**src/rtl/uart_pkg.sv**
```systemverilog
// uart_pkg: receiver FSM states, parity-mode codes and the parity check helper
// shared by the parametrised UART receive path.
package uart_pkg;

  // Receiver frame-tracking states
  typedef enum logic [2:0] {
    IDLE,
    START,
    DATA,
    PARITY,
    STOP
  } rxState_e;

  localparam int PARITY_NONE = 0;
  localparam int PARITY_EVEN = 1;
  localparam int PARITY_ODD  = 2;

  // Returns 1 when the received parity bit disagrees with the configured mode.
  // dataXor is the XOR of all received data bits.
  function automatic logic calcParityErr(input int mode, input logic dataXor, input logic sample);
    logic sum;
    sum = dataXor ^ sample;
    case (mode)
      PARITY_EVEN: calcParityErr = sum;
      PARITY_ODD:  calcParityErr = ~sum;
      default:     calcParityErr = 1'b0;
    endcase
  endfunction

endpackage

```
**src/rtl/uart_rx_sampler.sv**
```systemverilog
// uart_rx_sampler: brings the asynchronous rx pin into the clock domain and
// produces the bit value the receiver FSM acts on.
// Build option: UART_RX_MAJORITY_EN selects a 2-of-3 majority over three
// consecutive synchronised samples; otherwise the synchronised bit is used as is.
module uart_rx_sampler (
  input  logic clk_i,
  input  logic rst_i,
  input  logic rx_i,
  output logic rxs_o,
  output logic sample_o
);

  logic sync1_q;
  logic sync2_q;

  // Two-flop synchroniser; resets to the idle-high line level
  always_ff @(posedge clk_i) begin
    if (rst_i) begin
      sync1_q <= 1'b1;
      sync2_q <= 1'b1;
    end else begin
      sync1_q <= rx_i;
      sync2_q <= sync1_q;
    end
  end

  assign rxs_o = sync2_q;

`ifdef UART_RX_MAJORITY_EN
  logic [1:0] hist_q;

  // Keeps the two previous synchronised samples so the vote covers MID-1..MID+1
  always_ff @(posedge clk_i) begin
    if (rst_i) begin
      hist_q <= 2'b11;
    end else begin
      hist_q <= {hist_q[0], sync2_q};
    end
  end

  assign sample_o = (hist_q[1] & hist_q[0]) | (hist_q[1] & sync2_q) | (hist_q[0] & sync2_q);
`else
  assign sample_o = sync2_q;
`endif

endmodule

```
**src/rtl/uart_rx_param.sv**
```systemverilog
// uart_rx_param: parametrised UART receiver with start-glitch rejection,
// parity/framing error flags and a valid/ready output with sticky overrun.
// Build option: UART_RX_MAJORITY_EN moves every bit decision to MID+1 and uses
// the 2-of-3 majority sample from uart_rx_sampler.
module uart_rx_param
  import uart_pkg::*;
#(
  parameter int CLKS_PER_BIT = 5208,
  parameter int DATA_BITS    = 8,
  parameter int PARITY_MODE  = 1,
  parameter int STOP_BITS    = 1
) (
  input  logic                 clk,
  input  logic                 rst,
  input  logic                 rx,
  input  logic                 rx_ready,
  output logic [DATA_BITS-1:0] rx_data,
  output logic                 rx_valid,
  output logic                 parity_err,
  output logic                 frame_err,
  output logic                 overrun,
  output logic                 busy
);

  localparam int CW  = $clog2(CLKS_PER_BIT);
  localparam int MID = CLKS_PER_BIT / 2;
`ifdef UART_RX_MAJORITY_EN
  localparam int SAMPLE_PT = MID + 1;
`else
  localparam int SAMPLE_PT = MID;
`endif

  logic rxs;
  logic sample;

  rxState_e             state_q, state_d;
  logic [CW-1:0]        cnt_q, cnt_d;
  logic [3:0]           bitIdx_q, bitIdx_d;
  logic                 stopIdx_q, stopIdx_d;
  logic [DATA_BITS-1:0] shift_q, shift_d;
  logic                 parErr_q, parErr_d;
  logic                 frmErr_q, frmErr_d;
  logic                 done;
  logic                 doneFrmErr;
  logic                 atMid;
  logic                 atWrap;

  logic [DATA_BITS-1:0] data_q;
  logic                 valid_q;
  logic                 perrOut_q;
  logic                 ferrOut_q;
  logic                 overrun_q;

  uart_rx_sampler uSampler (
    .clk_i    (clk),
    .rst_i    (rst),
    .rx_i     (rx),
    .rxs_o    (rxs),
    .sample_o (sample)
  );

  assign atMid  = (cnt_q == CW'(SAMPLE_PT));
  assign atWrap = (cnt_q == CW'(CLKS_PER_BIT - 1));

  // Frame-tracking registers; reset abandons any partial frame
  always_ff @(posedge clk) begin
    if (rst) begin
      state_q   <= IDLE;
      cnt_q     <= '0;
      bitIdx_q  <= '0;
      stopIdx_q <= 1'b0;
      shift_q   <= '0;
      parErr_q  <= 1'b0;
      frmErr_q  <= 1'b0;
    end else begin
      state_q   <= state_d;
      cnt_q     <= cnt_d;
      bitIdx_q  <= bitIdx_d;
      stopIdx_q <= stopIdx_d;
      shift_q   <= shift_d;
      parErr_q  <= parErr_d;
      frmErr_q  <= frmErr_d;
    end
  end

  // Next-state logic: one decision per bit, taken at the bit midpoint
  always_comb begin
    state_d    = state_q;
    cnt_d      = atWrap ? '0 : cnt_q + CW'(1);
    bitIdx_d   = bitIdx_q;
    stopIdx_d  = stopIdx_q;
    shift_d    = shift_q;
    parErr_d   = parErr_q;
    frmErr_d   = frmErr_q;
    done       = 1'b0;
    doneFrmErr = 1'b0;
    unique case (state_q)
      IDLE: begin
        cnt_d = '0;
        if (!rxs) begin
          state_d = START;
        end
      end
      START: begin
        if (atMid) begin
          cnt_d = '0;
          if (!sample) begin
            state_d  = DATA;
            bitIdx_d = '0;
            parErr_d = 1'b0;
            frmErr_d = 1'b0;
          end else begin
            state_d = IDLE;
          end
        end
      end
      DATA: begin
        if (atWrap) begin
          shift_d = {sample, shift_q[DATA_BITS-1:1]};
          if (bitIdx_q == 4'(DATA_BITS - 1)) begin
            state_d   = (PARITY_MODE != PARITY_NONE) ? PARITY : STOP;
            stopIdx_d = 1'b0;
          end else begin
            bitIdx_d = bitIdx_q + 4'd1;
          end
        end
      end
      PARITY: begin
        if (atWrap) begin
          parErr_d = calcParityErr(PARITY_MODE, ^shift_q, sample);
          state_d  = STOP;
        end
      end
      STOP: begin
        if (atWrap) begin
          if (stopIdx_q == 1'(STOP_BITS - 1)) begin
            done       = 1'b1;
            doneFrmErr = frmErr_q | ~sample;
            state_d    = IDLE;
          end else begin
            frmErr_d  = frmErr_q | ~sample;
            stopIdx_d = 1'b1;
          end
        end
      end
      default: state_d = IDLE;
    endcase
  end

  // Output holding register: loads a finished frame unless an unaccepted word blocks it
  always_ff @(posedge clk) begin
    if (rst) begin
      data_q    <= '0;
      valid_q   <= 1'b0;
      perrOut_q <= 1'b0;
      ferrOut_q <= 1'b0;
      overrun_q <= 1'b0;
    end else begin
      if (valid_q && rx_ready) begin
        valid_q   <= 1'b0;
        overrun_q <= 1'b0;
      end
      if (done) begin
        if (!valid_q || rx_ready) begin
          data_q    <= shift_q;
          perrOut_q <= parErr_q;
          ferrOut_q <= doneFrmErr;
          valid_q   <= 1'b1;
        end else begin
          overrun_q <= 1'b1;
        end
      end
    end
  end

  assign rx_data    = data_q;
  assign rx_valid   = valid_q;
  assign parity_err = perrOut_q;
  assign frame_err  = ferrOut_q;
  assign overrun    = overrun_q;
  assign busy       = (state_q != IDLE);

endmodule

```
**config.mk**
```make
export PLATFORM = ihp-sg13g2
export DESIGN_NAME = uart_rx_param
export DESIGN_NICKNAME = d
export VERILOG_FILES = /design/src/rtl/uart_pkg.sv /design/src/rtl/uart_rx_sampler.sv /design/src/rtl/uart_rx_param.sv
export SDC_FILE = /design/constraint.sdc
export NUM_CORES = 1
export LEC_CHECK = 0
export BUFFER_PORTS_ARGS = -buffer_cell sg13g2_buf_2
export CAP_MARGIN = 15
export CORE_MARGIN = 24
export CORE_UTILIZATION = 33
export CTS_CLUSTER_DIAMETER = 30
export DETAILED_ROUTE_END_ITERATION = 8
export PLACE_DENSITY = 0.52
export REMOVE_ABC_BUFFERS = 1
export SLEW_MARGIN = 20
export SYNTH_ARGS = -nofsm -noshare
export SYNTH_HDL_FRONTEND = slang
export SYNTH_SLANG_ARGS = --single-unit
```
**constraint.sdc**
```tcl
create_clock -name clk -period 2.2 [get_ports clk]
set_clock_uncertainty 0.15 [all_clocks]
set_input_delay 0.11 -clock clk [delete_from_list [all_inputs] [get_ports clk]]
set_output_delay 0.11 -clock clk [all_outputs]
set_load 0.05 [all_outputs]
```
# Word level (Yosys, flattened, before mapping)
# Cells that the tools add are included.
[totals]
regBits = 45
out_inout_bits = 13
wordCells = 94
[classes]
n_addsub = 2
n_eq_ne = 17
n_mux = 41
bitwise_logic = 3
n_reduce_logical = 17
[ops]
columns = ["op", "count"]
rows = [
  ["$mux 13", 2],
  ["$pmux 13 s2", 1],
  ["$mux 1", 21],
  ["$mux 3", 7],
  ["$ne 2x2->1 const B", 10],
  ["$mux 4", 4],
  ["$pmux 3 s5", 1],
  ["$add 13x1->13 const B", 1],
  ["$eq 13x12->1 const B", 1],
  ["$eq 13x13->1 const B", 1],
  ["$reduce_and 5->1", 2],
  ["$pmux 4 s2", 1],
  ["$reduce_and 4->1", 2],
  ["$reduce_bool 2->1", 4],
  ["$reduce_xor 8->1", 1],
  ["$reduce_and 7->1", 1],
  ["$eq 3x2->1 const B", 2],
  ["$pmux 1 s2", 3],
  ["$add 4x1->4 const B", 1],
  ["$eq 4x3->1 const B", 1],
  ["$reduce_and 2->1", 2],
  ["$eq 3x1->1 const B", 1],
  ["$eq 3x3->1 const B", 1],
  ["$logic_not 3->1", 1],
  ["8 further kinds", 8],
]

# Logic depth before layout (Yosys ltp)
# Gate-level depths: netlist of the first run.
[logic_depth]
word_depth = 5
depth_mapped = 8
ltp_nobuf = 6

# By module
# A second synthesis of the first run with hierarchy kept.
[unflattened]
hier_cells = 237
hier_area_um2 = 4116.8
[by_module_without_submodules]
columns = ["module", "instances", "cells_each", "area_each_um2", "seq_area_each_um2"]
rows = [
  ["uart_rx_param", 1, 231, 3986.2, 2057.5],
  ["uart_rx_sampler", 1, 6, 130.6, 98.0],
]

# Worst setup path after synthesis of the first run
# No wires, ideal clock.
[synth_timing]
kind = "flip-flop to flip-flop"
from = "register cnt_q[2]"
to = "register bitIdx_q[0]"
setup_ns = 0.140
arrival_time_ns = 1.129
path_slack_ns = 0.781
stages_incl_launch_ff = 7
path_buffers = 0
path_cell_list = "dfrbpq_1 > nand3_1 > nor4_2 > nand3_1 > a221oi_1 > nand2_1 > a221oi_1"
[synth_between]
elab_chain_len = 3
word_cells_on_any_way = 5
classes_between = "4 x eq/ne; 1 x reduce/logical"
[synth_lines]
columns = ["item", "line", "source"]
rows = [
  ["start: declaration", "uart_rx_param.sv:37", "logic [CW-1:0] cnt_q, cnt_d;"],
  ["start signal: assignment", "uart_rx_param.sv:77", "cnt_q <= cnt_d;"],
  ["$eq 13x12->1 / $eq 13x13->1 (equally long branches)", "uart_rx_param.sv:62, uart_rx_param.sv:63", ""],
  ["$ne 2x2->1 (no source line)", "--", ""],
  ["$reduce_and 5->1 (no source line) (*)", "--", ""],
  ["end signal: assignment", "uart_rx_param.sv:78", "bitIdx_q <= bitIdx_d;"],
  ["end: declaration", "uart_rx_param.sv:38", "logic [3:0] bitIdx_q, bitIdx_d;"],
]
# Every way passes the cells marked *; elsewhere a longest branch is shown, timed or not.
# A chain may end at the register's enable or synchronous reset.

# Final worst setup path of the first run
[layout_timing]
from = "register cnt_q[5]"
to = "register bitIdx_q[0]"
# Same word-level chain as after synthesis.

==> metrics, run 1 <==
outcome=complete, no violations; router iterations before antenna repair=4; Hold WC Path Type=primary input to flip-flop; setup TNS=0 ps; Netlist cell types=26; Wirelength per Cell=19.05 µm; Max stage delay on crit path=340 ps; Worst Path Arrival=1570 ps; Avg Inst Size Synth=16.03 µm²; total gr overflow=0; Worst path slowest cell=a221oi_1; Power per Cell Area=311.8 nW/µm²; Peak supply drop=3.114 mV; DR vias/cell=5.213; largest net degree at the start of global routing=9; Worst Setup End Kind=flip-flop; post-synthesis register bit count=44; Post-Layout Inst Area=4667 µm²; Post CTS Setup Buffer Count=0; PortBufs=16; CP startpoint=cnt_q[5]; period utilisation layout=74.08%; Total Wirelength=6173 µm; drt initial violations=67; share of cells above drive strength 1=8.025%; num ports=17; commonest non-fill, non-tap cell in the layout=nand2_1; DR vias=1689; unrepaired setup endpoints after global routing=no; Worst-Skew Late Latency=230 ps; Synth area leaders=dfrbpq_1 (53%), nand2_1 (9.7%), a21oi_1 (6.3%); Die Y=158.7 µm; Mapped Area=4041 µm²; CTS tree=built; endpoints failing hold=0; final setup violation count=0; WP data required=2140 ps; Clock H-tree levels=3; Die X=158.7 µm; fin crit period=1630 ps; Yosys top cell by area=dfrbpq_1; max-fanout violation count=0; Startpoint Class=flip-flop; CTS buffer count=9; Final GP Congestion=0.4628; Core ar.=11680 µm²; Sinks on Clock Net=44; initial antenna violation count=0; Mapped Cells=252; Fillers=770; die area=25170 µm²; Nets=326; dpl hpwl=4743 µm; FP Rows=28; Fmax achieved=613.5 MHz; hold path start=rst; Slew headroom=87.59%; Ant. Diodes=0; sequential fraction of the synthesis area=53.35%; Synth top area share=53.35%; most frequent cells in the layout=nand2_1 (54), dfrbpq_1 (44), tiehi (44); first-pass GRT wire length=10320 µm; final count of pins violating max slew=0; vias in the first global route=1761; Critical Path Fanout Max=5; post-cts resize count=0; DRC Markers=0; dpl cell area=4482 µm²; Syn-to-layout area delta=15.49%; Clock transition at path regs=50 ps; hold buffers post-CTS=2; CP cell instances=nand3_1 > nor4_2 > nand3_1 > a221oi_1 > nand2_1 > a221oi_1; Crit Reg-Reg Startpoint=cnt_q[5]; Lkg Pwr=445.5 nW; CTS root buf=buf_4; Yosys Warn Count=1; num tapcells=0; effective utilization at floorplan=34.58%; Worst-Margin Slew=311.3 ps; maxcap violations=0; clk buf depth=2; Total GRT Usage=3.516%; final core utilization=39.94%; Crit Path Class=flip-flop to flip-flop; Routed Antenna Nets=0
[critical path: cells and delay by family, from the launching register on]
| kind | cells | cell delay (ps) |
|---|---|---|
| DFF | 1 | 220 |
| and+or+nand+nor | 4 | 640 |
| AOI/OAI and AO/OA | 2 | 490 |
[layout make-up]
class	instances	area [µm²]	area share, %
clock inverter	4	21.77	0.4666
clock buffer	9	130.6	2.799
sequential	44	2156	46.19
tie	44	319.3	6.843
timing repair buffer	27	243.1	5.210
inverter	11	59.88	1.283
multi-input combinational	185	1736	37.21
[per-stage QoR]
step / setup slack [ps] / hold WS, ps / cells / power, mW
after floorplan: 780.6 / 12.72 / 284 / 1.117
after global placement: 616.0 / 120.3 / 309 / 1.131
after detailed placement: 570.2 / 121.5 / 309 / 1.131
after CTS: 555.8 / 42.27 / 324 / 1.472
after global routing: 400.0 / 45.88 / 324 / 1.513
final: 570.1 / 46.22 / 324 / 1.455
[kinds of logic after synthesis]
group	after synthesis	synth area share [%]
buf+inv	22	3.503
simple gates	124	25.55
mux	1	0.4490
xor+xnor	21	7.544
compound gates	39	9.429
other cells	1	0.1796
flops	44	53.35
[worst paths after layout]
| path | slack (ps) | to | depth (start not counted) |
|---|---|---|---|
| setup / recovery | 570 | bitIdx_q[0] | 6 |
| hold / removal | 50 | cnt_q[1] | 3 |
| setup reg to reg | 570 | bitIdx_q[0] | 6 |
| hold reg to reg | 130 | frmErr_q | 2 |
[cell usage after synthesis]
cell,n
a22oi_1,1
nand2_1,54
xnor2_1,14
nand4_1,1
and2_1,3
a21oi_1,28
a21o_1,1
nand2b_1,12
buf_2,1
tiehi,1
mux2_1,1
nor4_2,1
or2_1,2
and3_1,6
buf_1,10
nor4_1,1
nor2b_1,5
nand3_1,10
o21ai_1,5
dfrbpq_1,44
nor3_1,7
and4_1,1
xor2_1,7
a221oi_1,4
inv_1,11
nor2_1,21
[sequential cells by signal, indices dropped and copies added, names as in the netlist]
signal,flops
rx_data,8
frame_err,1
overrun,1
parity_err,1
state_q,3
uSampler.rxs_o,1
bitIdx_q,4
rx_valid,1
frmErr_q,1
cnt_q,13
uSampler.sync1_q,1
shift_q,8
parErr_q,1
[power by group]
| group | internal [mW] | total [mW] | switching, mW |
|---|---|---|---|
| Combinational | 0.0124 | 0.0374 | 0.0250 |
| Sequential | 1.08 | 1.08 | 0.00234 |
| Clock | 0.156 | 0.336 | 0.180 |
[per-layer routing]
metal	up-vias	global-route usage, %	wire (µm)
Metal5	-	0	0
Metal4	0	0	34
Metal3	8	6.066	2865
Metal2	720	8.211	3273
Metal1	961	-	-
(Power assumes the default switching activity.)
==> inputs of run 2 (changes only) <==
--- a/config.mk
+++ b/config.mk
@@ -5,6 +5,7 @@
 export SDC_FILE = /design/constraint.sdc
 export NUM_CORES = 1
 export LEC_CHECK = 0
+export ABC_AREA = 1
 export BUFFER_PORTS_ARGS = -buffer_cell sg13g2_buf_2
 export CAP_MARGIN = 15
 export CORE_MARGIN = 24
==> constraint.sdc (replaced) <==
create_clock -name clk -period 1.6 [get_ports clk]
set_clock_uncertainty 0.15 [all_clocks]
set_input_delay 0.08 -clock clk [delete_from_list [all_inputs] [get_ports clk]]
set_output_delay 0.08 -clock clk [all_outputs]
set_load 0.05 [all_outputs]
==> run 2 against run 1 <==
Sequential share of layout area fell by 0.44 points; die area fell by 0.82%; combinational power rose to 5.7 times the previous value; sequential power rose by 43%; core utilization rose by 0.56 points; global-route usage rose by 0.31 points; wire length rose by 4.7%; power rose by 52%; final area rose by 0.97%; setup slack got worse by 430 ps.
==> metrics, run 2 <==
most instantiated cells after synthesis=nand2_1 (49), dfrbpq_1 (44), nor2_1 (30); Hold WC Path Type=flip-flop to flip-flop; Simple-Gate Fraction of Synth Area=26.53%; DR vias=1823; max-fanout violation count=0; Ant. Diodes=0; CTS buffer count=9; dpl hpwl=4973 µm; share of cells above drive strength 1=12.14%; endpoints failing hold=0; Lkg Pwr=439.6 nW; Die X=158.0 µm; Synth area leaders=dfrbpq_1 (54%), nand2_1 (8.9%), a21oi_1 (6.1%); Wirelength per Cell=18.68 µm; fin crit period=1460 ps; Core ar.=11630 µm²; Synth top area share=53.98%; most frequent cells in the layout=nand2_1 (47), dfrbpq_1 (44), tiehi (44); Worst Path Arrival=1420 ps; fraction of the mapped netlist area in compound gates=9.631%; Max stage delay on crit path=220 ps; Clock transition at path regs=50 ps; Setup crit end=state_q[2]; flip-flop count of the largest register after layout=13; critical path depth=10; CP startpoint=cnt_q[0]; dpl cell area=4463 µm²; Post-Layout Inst Area=4712 µm²; Critical Path Fanout Max=4; post-synthesis mux area share=0%; Avg Inst Size Synth=15.30 µm²; Final WS setup=139.8 ps; effective utilization at floorplan=34.33%; area of the multi-input gates=1597 µm²; num ports=17; Worst-Skew Late Latency=230 ps; most flop-heavy register=cnt_q; total gr overflow=0; num tapcells=0; Reg2Reg Depth=10; CTS root buf=buf_4; XOR/XNOR Fraction of Synth Area=3.635%; Crit Path Class=flip-flop to flip-flop; FF-to-FF End=state_q[2]; router iterations before antenna repair=4; post-synthesis register bit count=44; Final GP Congestion=0.4584; WP data required=1560 ps; Netlist cell types=26; Clock H-tree levels=3; Power per Cell Area=470.3 nW/µm²; hold path start=uSampler.sync1_q; WP buf/inv=3; period utilisation layout=91.27%; Startpoint Class=flip-flop; maxcap violations=0; initial antenna violation count=0; Top delay family on crit path=simple AND/OR/NAND/NOR gates; Slew headroom=91.06%; drt initial violations=132; worst hold slack=113.5 ps; Storage cell area=2156 µm²; DRC Markers=0; Setup WS pre-CTS=70.73 ps; most frequent cell after synthesis=nand2_1; clk buf depth=2; Total Wirelength=6462 µm; Yosys Warn Count=1; Syn-to-layout area delta=17.99%; first-pass GRT wire length=10530 µm; r2r setup slk=140 ps; CP cell instances=nand2_2 > inv_2 > nand2_2 > nor2_2 > nand4_1 > buf_2 > buf_1 > a21oi_1 > nand3_1 > a21oi_1; sequential fraction of the synthesis area=53.98%; Total GRT Usage=3.824%; Die Y=158.0 µm; Fmax achieved=684.8 MHz; CTS tree=built; FP Rows=28; Worst-Margin Slew=224.1 ps; Fillers=764; Sinks on Clock Net=44; combinational family with the most area after synthesis=simple AND/OR/NAND/NOR gates; die area=24970 µm²; Peak supply drop=4.378 mV; Post-synth top flop=dfrbpq_1; commonest non-fill, non-tap cell in the layout=nand2_1; final setup violation count=0; Nets=348; Mapped Area=3993 µm²; final count of pins violating max slew=0; PortBufs=16; largest net degree at the start of global routing=9; Pwr Total=2.216 mW; outcome=complete, no violations; Worst Setup End Kind=flip-flop; Routed Antenna Nets=0; Crit Reg-Reg Startpoint=cnt_q[0]; vias in the first global route=1847; Mapped Cells=261; Yosys top cell by area=dfrbpq_1; Worst path slowest cell=dfrbpq_1; DR vias/cell=5.269
-- run 2: power breakdown --
| part | switching (mW) | internal, mW | total, mW |
|---|---|---|---|
| clock | 0.248 | 0.214 | 0.462 |
| sequential | 0.0191 | 1.52 | 1.54 |
| combinational | 0.153 | 0.0614 | 0.214 |
-- run 2: layer usage --
metal	share of wire, %	vias up	GRT usage [%]	wire length (µm)
Metal5	0.43	-	0	28
Metal4	1.0	10	0	65
Metal3	48	31	6.842	3125
Metal2	50	774	8.628	3244
Metal1	-	1008	-	-
-- run 2: worst min path at each step --
stage	depth (start not counted)	end	slack, ps
after floorplan	1	frame_err	-20
after detailed placement	2	uSampler.sync1_q	90
after CTS	1	uSampler.rxs_o	120
after global routing	1	uSampler.rxs_o	130
final	1	uSampler.rxs_o	110
after global placement	2	uSampler.sync1_q	90
-- run 2: what timing repair did --
item,in CTS,in global routing
endpoints found under the hold margin,7,0
setup buffers,0,5
resized for setup,0,3
endpoints found under the setup margin,0,15
hold buffers,3,0
-- run 2: logic make-up after synthesis --
group,count (synthesis)
buf+inv,37
flops,44
simple gates,128
xor+xnor,10
compound gates,41
other cells,1
-- run 2: layout make-up --
cell class	instances	area share, %
Tie cell	44	6.777
Inverter	31	3.658
Timing Repair Buffer	35	6.700
Sequential cell	44	45.75
Multi-Input combinational cell	179	33.89
Clock inverter	4	0.4621
Clock buffer	9	2.772
-- run 2: worst register-to-register path: cells and delay by family, from the launching register on --
kind / cells / stage delay [ps]
compound gates: 2 / 230
buf+inv: 3 / 270
simple gates: 5 / 470
flops: 1 / 220
-- run 2: per-stage QoR --
step | utilization, % | setup TNS [ps] | std cells
floorplan | - | 0 | 298
global placement | 38.37 | 0 | 325
detailed placement | 38.37 | 0 | 325
CTS | 40.10 | 0 | 341
global route | 40.50 | -0.9653 | 346
finish | 40.50 | 0 | 346
==> inputs of run 3 (changes only) <==
--- a/config.mk
+++ b/config.mk
@@ -10,6 +10,7 @@
 export CAP_MARGIN = 15
 export CORE_MARGIN = 24
 export CORE_UTILIZATION = 33
+export CTS_BUF_LIST = sg13g2_buf_16
 export CTS_CLUSTER_DIAMETER = 30
 export DETAILED_ROUTE_END_ITERATION = 8
 export PLACE_DENSITY = 0.52
==> run 3 against run 2 <==
Clock power grew to 2.5 times the previous value; wire length shrank 0.42%; final area grew 5.9%; non-clock buffer count is the same; clock-buffer cell count is the same; maximum frequency grew 0.67%; core utilization grew 2.4 points; final cell count is the same; power grew 32%; global-route usage is essentially flat; register-to-register slack is essentially flat.
==> metrics, run 3 (same netlist as run 2, synthesis figures left out) <==
outcome=complete, no violations; max-fanout violation count=0; Core ar.=11630 µm²; Ant. Diodes=0; clk buf depth=2; hold path start=uSampler.sync1_q; CTS buffer count=9; CP cell instances=nand2_2 > inv_2 > nand2_2 > nor2_2 > nand4_1 > buf_2 > nor2_2 > buf_2 > o21ai_1 > a21oi_1; dpl hpwl=4973 µm; Startpoint Class=flip-flop; CTS root buf=buf_16; maxcap violations=0; num tapcells=0; WP data required=1490 ps; Lkg Pwr=432.8 nW; CTS tree=built; final setup violation count=0; endpoints failing hold=0; period utilisation layout=90.65%; Worst-Margin Slew=225.2 ps; non-filler cells, final=346; Worst Path Arrival=1340 ps; Sinks on Clock Net=44; Critical Path Fanout Max=8; Wirelength per Cell=18.60 µm; Final WS setup=149.5 ps; FP Rows=28; Hold WC Path Type=flip-flop to flip-flop; Peak supply drop=3.794 mV; Die X=158.0 µm; Slew headroom=91.02%; Clock transition at path regs=20 ps; most flop-heavy register=cnt_q; Worst path slowest cell=dfrbpq_1; wire length on Metal2=3260 µm; commonest non-fill, non-tap cell in the layout=nand2_1; flip-flop count of the largest register after layout=13; Clock H-tree levels=3; Crit Reg-Reg Startpoint=cnt_q[0]; DR vias/cell=5.208; Pwr Total=2.929 mW; DR vias=1802; effective utilization at floorplan=34.33%; largest net degree at the start of global routing=9; num ports=17; share of cells above drive strength 1=12.14%; final count of pins violating max slew=0; Setup WS pre-CTS=70.73 ps; dpl cell area=4463 µm²; DRC Markers=0; worst hold slack=112.6 ps; Nets=348; router iterations before antenna repair=4; Fillers=738; initial antenna violation count=0; total gr overflow=0; Syn-to-layout area delta=24.94%; Metal4 wire length=89 µm; first-pass GRT wire length=10620 µm; PortBufs=16; fin crit period=1450 ps; Worst Setup End Kind=flip-flop; placed cell count=325; Worst-Skew Late Latency=160 ps; Power per Cell Area=587.0 nW/µm²; die area=24970 µm²; CP startpoint=cnt_q[0]; vias in the first global route=1845; Total Wirelength=6435 µm; Max stage delay on crit path=210 ps; Post-Layout Inst Area=4990 µm²; Crit Path Class=flip-flop to flip-flop; Die Y=158.0 µm; Fmax achieved=689.4 MHz; drt initial violations=137; Metal3 WL post-DR=3085 µm; most frequent cells in the layout=nand2_1 (47), dfrbpq_1 (44), tiehi (44); Total GRT Usage=3.844%; Routed Antenna Nets=0; Final GP Congestion=0.4584
-- run 3: cell count changes in the layout (fill, tap and decap cells not counted) --
cell	change
buf_4	-9
buf_16	+9
-- run 3: layout make-up --
class                   count  area, µm²  area share, %
multi-input cells         179       1597          32.00
tie cells                  44      319.3          6.400
clock buffers               9      408.2          8.182
flip-flops and latches     44       2156          43.20
clock inverters             4      21.77         0.4364
inverters                  31      172.4          3.455
repair buffers             35      315.7          6.327
-- run 3: through the flow --
step	setup TNS (ps)	util [%]
2_1_floorplan	0	-
3_3_place_gp	0	38.37
3_5_place_dp	0	38.37
4_1_cts	0	42.48
5_1_grt	-6.166	42.89
6_report	0	42.89
-- run 3: critical path, delay by kind of cell (launching register included) --
family | cells | cell delay [ps]
compound gates | 2 | 140
buf+inv | 3 | 340
flops | 1 | 210
simple gates | 5 | 480
-- run 3: layer usage --
| layer | up-vias | track usage, % | part of all wire (%) |
|---|---|---|---|
| Metal4 | 0 | 0 | 1.4 |
| Metal2 | 775 | 9.074 | 51 |
| Metal1 | 1006 | - | - |
| Metal5 | - | 0 | 0 |
| Metal3 | 21 | 6.569 | 48 |
-- run 3: repair_timing --
action / 4_1_cts / 5_1_grt
hold buffers: 3 / 0
endpoints found under the setup margin: 0 / 15
hold endpoints to repair: 6 / 0
setup buffers: 0 / 5
resized for setup: 0 / 3
-- run 3: final timing paths --
check                   end  slack (ps)  depth (start not counted)
max              shift_q[2]         150                         10
min          uSampler.rxs_o         110                          1
max reg2reg      shift_q[2]         150                         10
min reg2reg  uSampler.rxs_o         110                          1
-- run 3: power breakdown --
part	internal, mW	switching, mW
Sequential	1.53	0.0192
Combinational	0.0613	0.152
Clock	0.824	0.343
Total	2.41	0.514
